## src/rtl/tm1640_pkg.sv

```systemverilog
// tm1640_pkg: shared constants, state encoding and byte selection for the TM1640 writer.
package tm1640_pkg;
    localparam logic [7:0] CMD_DATA_FIXED = 8'h44;
    localparam logic [7:0] POS_CMD_ONLY = 8'hFF;
    localparam int PHASES_CMD = 20;
    localparam int PHASES_SEG = 36;
    localparam int PHASES_DATA = 57;

    typedef enum logic [2:0] {IDLE, START, BIT_LO, BIT_HI, STOP0, STOP1, STOP2, GAP} state_t;

    // Byte 0 is the lone command byte of the first segment; bytes 1..2 form the data segment.
    function automatic logic [7:0] seg_byte(input logic [1:0] idx, input logic [7:0] p, input logic [7:0] v);
        return idx == 2'd1 ? p : idx == 2'd2 ? v : (p == POS_CMD_ONLY ? v : CMD_DATA_FIXED);
    endfunction
endpackage

```

## src/rtl/tm1640_writer_phase_timer.sv

```systemverilog
// phase_timer: CLK_DIV-cycle down-counter giving a one-cycle phase_end pulse; restart begins a fresh phase.
module phase_timer #(
    parameter int CLK_DIV = 25
) (
    input  logic CLK,
    input  logic RST,
    input  logic restart,
    output logic phase_end
);
    localparam logic [15:0] RELOAD = 16'(CLK_DIV - 1);

    logic [15:0] cnt_q, cnt_d;

    always_comb begin
        cnt_d = (restart || cnt_q == 16'd0) ? RELOAD : cnt_q - 16'd1;
    end

    assign phase_end = cnt_q == 16'd0;

    always_ff @(posedge CLK) begin
        if (RST) cnt_q <= 16'd0;
        else cnt_q <= cnt_d;
    end
endmodule

```

## src/rtl/tm1640_writer.sv

```systemverilog
// tm1640_writer: serialises one TM1640 command-only or fixed-address data write per accepted request.
module tm1640_writer
    import tm1640_pkg::*;
#(
    parameter int CLK_DIV = 25
) (
    input  logic       CLK,
    input  logic       RST,
    input  logic       valid,
    input  logic [7:0] pos,
    input  logic [7:0] value,
    output logic       o_SCLK,
    output logic       o_DIN,
    output logic       busy
);
    state_t state_q, state_d;
    logic [1:0] byte_q, byte_d;
    logic [2:0] bit_q, bit_d;
    logic [7:0] pos_q, pos_d, value_q, value_d, cur;
    logic busy_q, busy_d, sclk_q, sclk_d, din_q, din_d;
    logic restart, phase_end;

    phase_timer #(.CLK_DIV(CLK_DIV)) u_timer (
        .CLK(CLK),
        .RST(RST),
        .restart(restart),
        .phase_end(phase_end)
    );

    always_comb begin
        state_d = state_q;
        byte_d = byte_q;
        bit_d = bit_q;
        pos_d = pos_q;
        value_d = value_q;
        busy_d = busy_q;
        restart = 1'b0;
        if (state_q == IDLE) begin
            if (valid) begin
                state_d = START;
                pos_d = pos;
                value_d = value;
                busy_d = 1'b1;
                restart = 1'b1;
            end
        end else if (phase_end) begin
            case (state_q)
                START: state_d = BIT_LO;
                BIT_LO: state_d = BIT_HI;
                BIT_HI: begin
                    bit_d = bit_q + 3'd1;
                    state_d = (bit_q != 3'd7 || byte_q == 2'd1) ? BIT_LO : STOP0;
                    byte_d = (bit_q == 3'd7 && byte_q == 2'd1) ? 2'd2 : byte_q;
                end
                STOP0: state_d = STOP1;
                STOP1: state_d = STOP2;
                STOP2: begin
                    // The data segment follows only after the fixed-address command segment.
                    if (pos_q != POS_CMD_ONLY && byte_q == 2'd0) begin
                        state_d = GAP;
                        byte_d = 2'd1;
                    end else begin
                        state_d = IDLE;
                        busy_d = 1'b0;
                        byte_d = 2'd0;
                    end
                end
                GAP: state_d = START;
                default: state_d = IDLE;
            endcase
        end
        cur = seg_byte(byte_d, pos_d, value_d);
        sclk_d = !(state_d == BIT_LO || state_d == STOP0);
        din_d = (state_d == BIT_LO || state_d == BIT_HI) ? cur[bit_d]
              : !(state_d == START || state_d == STOP0 || state_d == STOP1);
    end

    always_ff @(posedge CLK) begin
        if (RST) begin
            state_q <= IDLE;
            byte_q <= 2'd0;
            bit_q <= 3'd0;
            pos_q <= 8'd0;
            value_q <= 8'd0;
            busy_q <= 1'b0;
            sclk_q <= 1'b1;
            din_q <= 1'b1;
        end else begin
            state_q <= state_d;
            byte_q <= byte_d;
            bit_q <= bit_d;
            pos_q <= pos_d;
            value_q <= value_d;
            busy_q <= busy_d;
            sclk_q <= sclk_d;
            din_q <= din_d;
        end
    end

    assign o_SCLK = sclk_q;
    assign o_DIN = din_q;
    assign busy = busy_q;
endmodule

```

## config.mk

```make
export PLATFORM = ihp-sg13g2
export DESIGN_NAME = tm1640_writer
export DESIGN_NICKNAME = d
export VERILOG_FILES = /design/src/rtl/tm1640_pkg.sv /design/src/rtl/tm1640_writer_phase_timer.sv /design/src/rtl/tm1640_writer.sv
export SDC_FILE = /design/constraint.sdc
export NUM_CORES = 1
export LEC_CHECK = 0
export BUFFER_PORTS_ARGS = -buffer_cell sg13g2_buf_2
export CAP_MARGIN = 0
export CORE_AREA = 25 25 126 129
export DETAILED_ROUTE_END_ITERATION = 8
export DIE_AREA = 0 0 151 154
export GPL_TIMING_DRIVEN = 0
export PLACE_DENSITY_LB_ADDON = 0.2
export SLEW_MARGIN = 30
export SYNTH_ARGS = -nofsm -noshare
export SYNTH_HDL_FRONTEND = slang
export SYNTH_SLANG_ARGS = --single-unit
```

## constraint.sdc

```tcl
create_clock -name CLK -period 1.72 [get_ports CLK]
set_input_delay 0.258 -clock CLK [delete_from_list [all_inputs] [get_ports CLK]]
set_output_delay 0.258 -clock CLK [all_outputs]
set_load 0.02 [all_outputs]
```

==> impl_metrics.tcl, run 1 <==
set metrics [dict create \
    max-cap-violations 0 \
    crit_path_start_kind "register" \
    clock_latency_ns 0.23 \
    p_switching_mw 1.036 \
    grt_pass1_vias 2554 \
    io_pins 22 \
    nWellTaps 0 \
    drt-metal2-wl_microns 5563 \
    tightest_slew_ns 0.3017 \
    crit_arrival_ns 2.04 \
    leakagePower_nw 282.6 \
    slew_viol_final 0 \
    syn_area_per_cell_sq_um 15.75 \
    port_buffers 21 \
    postSynthCellCount 315 \
    finalSetupViolations 1 \
    gp_congestion 0.4551 \
    fin_skew_ns 0.005410 \
    num_rows 27 \
    p_sw_share_pct 29.36 \
    hold_violations 0 \
    wl_metal4_microns 631 \
    die_h_microns 154 \
    hold_buffers 0 \
    wl_metal3_microns 3889 \
    antenna_found_initial 0 \
    maxSlewHeadroom_pct 87.97 \
    grt_usage_pct 6.261 \
    diodes 0 \
    clk_pin_slew_ns 0.05 \
    post-route-period-util_pct 111.5 \
    grt.overflow.total 0 \
    synth_seq_area_share_pct 42.47 \
    seq_power_share_pct 51.2 \
    cts.sink_count 43 \
    vdd_drop_max_mv 7.390 \
    dp_hpwl_microns 7534 \
    post-route-util_pct 59.76 \
    timing.hold.ws_ns 0.2063 \
    die_w_microns 151 \
    violations "setup timing" \
    ys_ff_latch 43 \
    wl_per_cell_microns 23.18 \
    synth_cell_types 36 \
    htree_levels 3 \
    wl_microns 10080 \
    fanout_violations 0 \
    vias 2559 \
    drive_above_1_share_pct 17.24 \
    via_per_inst 5.883 \
    grt_max_degree 9 \
    fin_ws_ns -0.1980 \
    cp-end-kind "register" \
    cp_data_required_time_ns 1.84 \
    status "finished with violations" \
    cts_buffers 9 \
    area_growth_pct 23.34 \
    synth_comb_area_leader "simple AND/OR/NAND/NOR gates" \
    crit_type "reg -> reg" \
    clockBufferDepth 2 \
    initial_core_util_pct 48.45 \
    p_int_mw 2.492 \
    drtIter0Drc 139 \
    place_area_sq_um 5601 \
    crit_fanout 5 \
    synth_compound_area_share_pct 12.69 \
    drtPass1Iterations 4 \
    layout.nets 451 \
    power-per-cell-area_nw_per_um2 576.7 \
    post-route-cell-area_sq_um 6118 \
    synthSimpleGateAreaFrac_pct 28.02 \
    combPwrFrac_pct 36.4 \
    muxShareOfSynthArea_pct 7.242 \
    fin_crit_ns 1.918 \
    rsz0062_at_grt "true" \
    setup_tns_ns -0.1980 \
    die_area_sq_um 23250 \
    drc 0 \
    final_antenna_net_count 0 \
    root_buffer "buf_4" \
    place_ws_ns -0.8962 \
    grt_first_pass_wirelength_microns 16360 \
    clockPowerShare_pct 12.5 \
    synth_warnings 1 \
    synth_area_sq_um 4961 \
    fmax_mhz 521.4 \
    hp-class "in -> reg" \
    synth-xor-area-share_pct 3.511 \
    cts_tree "done" \
    coreArea_sq_um 10240 \
]
-- flip-flops by register name, indices dropped and copies added, names as in the netlist --
signal	flops
u_timer.cnt_q	16
pos_q	8
bit_q	3
state_q	3
byte_q	2
value_q	8
busy	1
o_SCLK	1
o_DIN	1
-- cells in the final DEF (no fill, tap or decap), types with 8 or more instances in the layout --
master,count
a21oi_1,22
and2_1,10
nor3_1,8
nand4_1,8
buf_1,42
a221oi_1,10
nand2_1,31
nor2b_1,17
nor2_1,31
o21ai_1,22
buf_4,14
nand3_1,10
buf_2,26
tiehi,43
xnor2_1,8
inv_1,14
dfrbpq_1,36
buf_8,8
-- final cells by class --
cell class / count / area, sq um
multi-input combinational: 242 / 2611
clock inverter: 5 / 27.22
fill: 585 / 4121
timing repair buffer: 65 / 629.6
buffer: 18 / 232.2
inverter: 10 / 56.25
tie: 43 / 312.1
sequential: 43 / 2119
clock buffer: 9 / 130.6
-- cell usage after synthesis, drive strengths merged --
master / instances / area share (%)
and2: 12 / 2.2
nand3b: 7 / 1.8
and3: 1 / 0.26
nor4: 9 / 2.4
or2: 6 / 1.1
nor3: 9 / 1.6
nand2: 32 / 4.8
nand4: 8 / 1.8
nor2b: 17 / 3.1
a21o: 5 / 1.3
nand3: 10 / 1.8
buf: 18 / 4.5
xnor2: 8 / 2.3
o21ai: 22 / 4.0
dlygate4sd1: 1 / 0.29
a221oi: 10 / 2.9
nor2: 34 / 5.1
mux4: 4 / 3.1
mux2: 11 / 4.2
or3: 2 / 0.55
nand2b: 5 / 0.91
or4: 1 / 0.29
and4: 1 / 0.29
a22oi: 2 / 0.44
tiehi: 1 / 0.15
xor2: 4 / 1.2
dfrbpq: 43 / 42
a21oi: 22 / 4.0
inv: 10 / 1.1
-- through the flow --
step	total power [mW]	instances
final	3.528	435
after global routing	3.733	435
after CTS	3.510	429
after detailed placement	2.923	398
after global placement	2.859	378
after floorplan	2.625	357
-- kinds of logic (layout without fill, tap and decap cells) --
group	Yosys count	in the layout
flip-flops	43	43
other	1	43
XOR/XNOR	12	12
AO/OA/AOI/OAI	61	61
multiplexers	15	15
AND/OR/NAND/NOR	154	154
buffers and inverters	29	107
-- power by group through the flow --
stage | clock network, mW | registers, mW | logic (mW)
after floorplan | 0 | 1.79 | 0.832
after CTS | 0.455 | 1.80 | 1.26
after global placement | 0 | 1.81 | 1.05
final | 0.439 | 1.81 | 1.28
after detailed placement | 0 | 1.81 | 1.12
after global routing | 0.493 | 1.82 | 1.42
-- critical path, cell delays in order (launching register included) --
cell and delay [ns]:
dfrbpq_2 0.20, nor4_2 0.19, nand4_1 0.16, buf_2 0.12, nor2_2 0.09, buf_2 0.10
buf_8 0.08, mux4_1 0.22, inv_1 0.04, mux4_1 0.17, a221oi_1 0.11, or4_1 0.22
a21o_1 0.11
-- layer usage --
metal | global-route usage [%] | vias to the layer above | share of wire [%]
Metal1 | - | 1342 | -
Metal3 | 8.602 | 89 | 39
Metal4 | 0.1169 | 0 | 6.3
Metal2 | 17.23 | 1128 | 55
Metal5 | 0 | - | 0
-- final timing paths --
kind                                                   start                            to  slack, ns  cells after the start
worst max-delay path            u_timer.cnt_q[14]$_SDFF_PP0_              o_DIN$_SDFF_PP1_      -0.20                     12
worst min-delay path                                value[5]         value_q[5]$_SDFF_PP0_       0.21                      3
worst max register to register  u_timer.cnt_q[14]$_SDFF_PP0_              o_DIN$_SDFF_PP1_      -0.20                     12
worst min register to register  u_timer.cnt_q[15]$_SDFF_PP0_  u_timer.cnt_q[15]$_SDFF_PP0_       0.30                      2
-- timing repair --
item | 4_1_cts | 5_1_grt
endpoints found under the setup margin | 20 | 9
resized for setup | 29 | 7
pin swaps | 13 | 13
gates cloned | 0 | 0
setup buffers | 17 | 7
Note: power is estimated with default switching activity, not from simulation.
==> run 2: changes to the inputs <==
--- a/config.mk
+++ b/config.mk
@@ -8,6 +8,7 @@
 export BUFFER_PORTS_ARGS = -buffer_cell sg13g2_buf_2
 export CAP_MARGIN = 0
 export CORE_AREA = 25 25 126 129
+export CTS_BUF_LIST = sg13g2_buf_2
 export DETAILED_ROUTE_END_ITERATION = 8
 export DIE_AREA = 0 0 151 154
 export GPL_TIMING_DRIVEN = 0
==> impl_metrics.tcl, run 2 (synthesis gave the netlist of run 1 again) <==
set metrics [dict create \
    setup_tns_ns -0.2092 \
    diodes 0 \
    fin_ws_ns -0.2092 \
    gp_congestion 0.4551 \
    io_pins 22 \
    ff2ff_path_depth 12 \
    grt_first_pass_wirelength_microns 16330 \
    port_buffers 21 \
    wl_metal4_microns 474 \
    drc 0 \
    antenna_found_initial 0 \
    regToRegSetupSlack_ns -0.21 \
    dpl.cell_count 398 \
    final_common_cell "tiehi" \
    cts_tree "done" \
    die_h_microns 154 \
    status "finished with violations" \
    num_rows 27 \
    cts.sink_count 43 \
    hold_start "value[5]" \
    rr_endpoint "o_DIN$_SDFF_PP1_" \
    grt_pass1_vias 2578 \
    dp_hpwl_microns 7534 \
    drt-metal2-wl_microns 5654 \
    crit_type "reg -> reg" \
    wl_per_cell_microns 23.15 \
    die_area_sq_um 23250 \
    maxSlewHeadroom_pct 88.43 \
    crit_fanout 5 \
    final_cell_mix "tiehi, buf_1, buf_2" \
    reg.largest.list "u_timer.cnt_q (16), pos_q (8), value_q (8)" \
    hold_violations 0 \
    fillerInstances 597 \
    layout.nets 451 \
    max-cap-violations 0 \
    totalPowerFinal_mw 3.420 \
    grt_usage_pct 6.252 \
    grt_max_degree 9 \
    coreArea_sq_um 10240 \
    root_buffer "buf_2" \
    area_growth_pct 22.28 \
    slew_viol_final 0 \
    drtPass1Iterations 4 \
    seqCellArea_sq_um 2121 \
    die_w_microns 151 \
    wl_microns 10070 \
    htree_levels 3 \
    vdd_drop_max_mv 7.340 \
    p_switching_mw 1.026 \
    via_per_inst 5.864 \
    cp_data_required_time_ns 1.87 \
    clockBufferDepth 2 \
    tightest_slew_ns 0.2902 \
    post-route-util_pct 59.24 \
    place_ws_ns -0.8962 \
    leakagePower_nw 283.9 \
    crit_path_start_kind "register" \
    p_int_mw 2.394 \
    instances_no_fill 435 \
    multi_input_area_sq_um 2613 \
    largest_register_ffs 16 \
    cp-end-kind "register" \
    post-route-period-util_pct 112.2 \
    seq_power_share_pct 52.4 \
    final_antenna_net_count 0 \
    power-per-cell-area_nw_per_um2 563.9 \
    cts_buffers 9 \
    p_sw_share_pct 29.99 \
    violations "setup timing" \
    clockPowerShare_pct 10.1 \
    nWellTaps 0 \
    initial_core_util_pct 48.45 \
    fin_skew_ns 0.01416 \
    wl_metal3_microns 3939 \
    drtIter0Drc 166 \
    crit_arrival_ns 2.08 \
    vias 2551 \
    finalSetupViolations 1 \
    regMostFlops "u_timer.cnt_q" \
    fanout_violations 0 \
    fin_crit_ns 1.929 \
    grt.overflow.total 0 \
    rsz0062_at_grt "true" \
    combPwrFrac_pct 37.5 \
    hold_buffers 0 \
    hold_end "value_q[5]$_SDFF_PP0_" \
    holdPathStages 3 \
    clk_pin_slew_ns 0.08 \
    fmax_mhz 518.4 \
    r2r-start "u_timer.cnt_q[13]$_SDFF_PP0_" \
    drive_above_1_share_pct 17.47 \
    hp-class "in -> reg" \
    clock_latency_ns 0.27 \
]
run 2: changes by cell type in the layout (fill, tap and decap cells not counted):
cell      previous run  this run
and2_1              10         9
and2_2               2         3
buf_2               26        36
buf_4               14         4
dfrbpq_1            36        35
dfrbpq_2             7         8
inv_1               14        15
inv_2                1         0
run 2: final cells by class:
class	instances	share of cell area [%]
buffer	18	3.829
inverter	10	0.8974
tie	43	5.145
clock inverter	5	0.4487
multi-input combinational	242	43.08
sequential	43	34.97
clock buffer	9	1.346
timing repair buffer	65	10.29
run 2: worst max-delay path by stage:
stage                     slack [ns]  cells after the start                         start          endpoint
after floorplan                -0.15                     10  u_timer.cnt_q[10]$_SDFF_PP0_  o_DIN$_SDFF_PP1_
after global placement         -0.55                     10         state_q[0]$_SDFF_PP0_  o_DIN$_SDFF_PP1_
after detailed placement       -0.90                     14         state_q[0]$_SDFF_PP0_  o_DIN$_SDFF_PP1_
after CTS                      -0.15                     13   u_timer.cnt_q[3]$_SDFF_PP0_  o_DIN$_SDFF_PP1_
after global routing           -0.29                     12  u_timer.cnt_q[13]$_SDFF_PP0_  o_DIN$_SDFF_PP1_
final                          -0.21                     12  u_timer.cnt_q[13]$_SDFF_PP0_  o_DIN$_SDFF_PP1_
run 2: what timing repair did:
item,CTS,global route
pin swaps,16,9
gates resized for setup,31,5
setup buffers,21,3
setup endpoints to repair,20,10
run 2: per-stage QoR:
stage,cell area (sq um),hold WS (ns)
final,6066,0.1679
after global routing,6066,0.1442
after CTS,6038,0.1573
after detailed placement,5601,0.2896
after global placement,5456,0.2897
after floorplan,5265,0.2682
run 2: per-layer routing:
layer / up-vias / track usage [%] / part of all wire [%]
Metal5: - / 0 / 0
Metal1: 1339 / - / -
Metal4: 0 / 0.1169 / 4.7
Metal3: 77 / 8.602 / 39
Metal2: 1135 / 17.19 / 56
run 2: power by group through the flow:
| stage | clock (mW) | combinational (mW) | sequential [mW] |
|---|---|---|---|
| 2_1_floorplan | 0 | 0.832 | 1.79 |
| 6_report | 0.344 | 1.28 | 1.79 |
| 3_5_place_dp | 0 | 1.12 | 1.81 |
| 3_3_place_gp | 0 | 1.05 | 1.81 |
| 4_1_cts | 0.356 | 1.27 | 1.79 |
| 5_1_grt | 0.400 | 1.43 | 1.80 |
run 2: critical path, cell delays in order, from the launching register on:
cell and delay [ns]:
dfrbpq_2 0.20, nor4_2 0.19, nand4_1 0.17, buf_2 0.12, nor2_2 0.09, buf_2 0.10, buf_8 0.08, mux2_2 0.17
a221oi_1 0.16, a21o_1 0.11, a221oi_1 0.09, or4_1 0.22, a21o_1 0.11
==> run 3: changes to the inputs <==
--- a/config.mk
+++ b/config.mk
@@ -9,6 +9,7 @@
 export CAP_MARGIN = 0
 export CORE_AREA = 25 25 126 129
 export CTS_BUF_LIST = sg13g2_buf_2
+export CTS_CLUSTER_SIZE = 7
 export DETAILED_ROUTE_END_ITERATION = 8
 export DIE_AREA = 0 0 151 154
 export GPL_TIMING_DRIVEN = 0
==> constraint.sdc (replaced) <==
create_clock -name CLK -period 1.85 [get_ports CLK]
set_input_delay 0.2775 -clock CLK [delete_from_list [all_inputs] [get_ports CLK]]
set_output_delay 0.2775 -clock CLK [all_outputs]
set_load 0.02 [all_outputs]
==> impl_metrics.tcl, run 3 (synthesis gave the netlist of run 1 again) <==
set metrics [dict create \
    area_growth_pct 22.20 \
    cts_tree "done" \
    reg.largest.list "u_timer.cnt_q (16), pos_q (8), value_q (8)" \
    final_antenna_net_count 0 \
    grt_usage_pct 6.252 \
    grt_first_pass_wirelength_microns 16330 \
    finalSetupViolations 1 \
    grt.overflow.total 0 \
    vdd_drop_max_mv 6.898 \
    gp_congestion 0.4551 \
    num_rows 27 \
    die_w_microns 151 \
    port_buffers 21 \
    dp_hpwl_microns 7534 \
    drtPass1Iterations 4 \
    power-per-cell-area_nw_per_um2 524.6 \
    critPathSlowestCell "or4_1" \
    clk_pin_slew_ns 0.08 \
    path_buf_inv 3 \
    initial_core_util_pct 48.45 \
    place_ws_ns -0.7662 \
    slew_viol_final 0 \
    fin_ws_ns -0.05874 \
    cp_data_required_time_ns 2.00 \
    drc 0 \
    grt_max_degree 9 \
    layout.nets 451 \
    root_buffer "buf_2" \
    wl_microns 10080 \
    slowest_delay_ns 0.22 \
    fin_crit_ns 1.909 \
    maxSlewHeadroom_pct 88.43 \
    hold_buffers 0 \
    hold_violations 0 \
    fanout_violations 0 \
    fmax_mhz 523.9 \
    timing.hold.ws_ns 0.1897 \
    via_per_inst 5.917 \
    cp-end-kind "register" \
    crit_fanout 5 \
    path_delay_family "simple AND/OR/NAND/NOR gates" \
    fin_skew_ns 0.01117 \
    max-cap-violations 0 \
    nWellTaps 0 \
    htree_levels 3 \
    crit_chain "nor4_2 -> nand4_1 -> buf_2 -> nor2_2 -> buf_2 -> buf_8 -> mux2_2 -> a221oi_1 -> a21o_1 -> a221oi_1 -> or4_1 -> a21o_1" \
    die_area_sq_um 23250 \
    antenna_found_initial 0 \
    status "finished with violations" \
    totalPowerFinal_mw 3.180 \
    hp-class "in -> reg" \
    largest_register_ffs 16 \
    die_h_microns 154 \
    wl_per_cell_microns 23.18 \
    coreArea_sq_um 10240 \
    cts_buffers 9 \
    drive_above_1_share_pct 17.01 \
    violations "setup timing" \
    io_pins 22 \
    final_cell_mix "buf_1, tiehi, dfrbpq_1, buf_2" \
    rsz0062_at_grt "true" \
    clock_latency_ns 0.26 \
    crit_arrival_ns 2.06 \
    cts.sink_count 43 \
    leakagePower_nw 284.2 \
    clockBufferDepth 2 \
    diodes 0 \
    crit_type "reg -> reg" \
    vias 2574 \
    grt_pass1_vias 2578 \
    crit_path_start_kind "register" \
    drtIter0Drc 164 \
    post-route-period-util_pct 103.2 \
    regMostFlops "u_timer.cnt_q" \
    tightest_slew_ns 0.2902 \
]
run 3: cell count changes in the layout (fill, tap and decap cells not counted):
| cell | change |
|---|---|
| buf_1 | +1 |
| buf_2 | -1 |
| and2_2 | -1 |
| and2_1 | +1 |
run 3: layer usage:
metal | track usage [%] | wire length (microns) | vias to the layer above
Metal5 | 0 | 29 | -
Metal4 | 0.1169 | 612 | 2
Metal3 | 8.602 | 3925 | 97
Metal2 | 17.19 | 5516 | 1135
Metal1 | - | - | 1340
run 3: worst register-to-register path: stages (launching register included):
cell and delay (ns):
dfrbpq_2 0.21, nor4_2 0.19, nand4_1 0.16, buf_2 0.12, nor2_2 0.09, buf_2 0.10, buf_8 0.08, mux2_2 0.17
a221oi_1 0.16, a21o_1 0.11, a221oi_1 0.09, or4_1 0.22, a21o_1 0.11
run 3: final timing paths:
| kind | end | slack (ns) | cells past startpoint | startpoint |
|---|---|---|---|---|
| worst max-delay path | o_DIN$_SDFF_PP1_ | -0.06 | 12 | u_timer.cnt_q[14]$_SDFF_PP0_ |
| worst min-delay path | value_q[5]$_SDFF_PP0_ | 0.19 | 3 | value[5] |
| worst max register to register | o_DIN$_SDFF_PP1_ | -0.06 | 12 | u_timer.cnt_q[14]$_SDFF_PP0_ |
| worst min register to register | u_timer.cnt_q[15]$_SDFF_PP0_ | 0.30 | 2 | u_timer.cnt_q[15]$_SDFF_PP0_ |
run 3: final cells by class:
type | count | area, sq um
buffer | 19 | 239.5
clock buffer | 9 | 81.65
clock inverter | 5 | 27.22
fill | 597 | 4177
inverter | 10 | 54.43
multi-input combinational | 242 | 2611
sequential | 43 | 2121
tie | 43 | 312.1
timing repair buffer | 64 | 615.1
run 3: power breakdown:
| part | internal (mW) | switching, mW | total, mW |
|---|---|---|---|
| clock | 0.105 | 0.214 | 0.319 |
| combinational | 0.559 | 0.636 | 1.20 |
| sequential | 1.56 | 0.105 | 1.67 |
| total | 2.22 | 0.955 | 3.18 |
run 3: repair_timing:
| action | in CTS | in global routing |
|---|---|---|
| gates resized for setup | 31 | 3 |
| cloned | 0 | 0 |
| setup endpoints to repair | 11 | 1 |
| pin swaps | 16 | 7 |
| setup buffers | 21 | 2 |
run 3: through the flow:
stage / std cells / setup TNS [ns] / util [%] / area, sq um
floorplan: 357 / -0.01621 / - / 5265
global placement: 378 / -0.4183 / 53.29 / 5456
detailed placement: 398 / -1.546 / 54.70 / 5601
CTS: 433 / -0.01661 / 58.98 / 6038
global route: 435 / -0.1634 / 59.21 / 6062
finish: 435 / -0.05874 / 59.21 / 6062
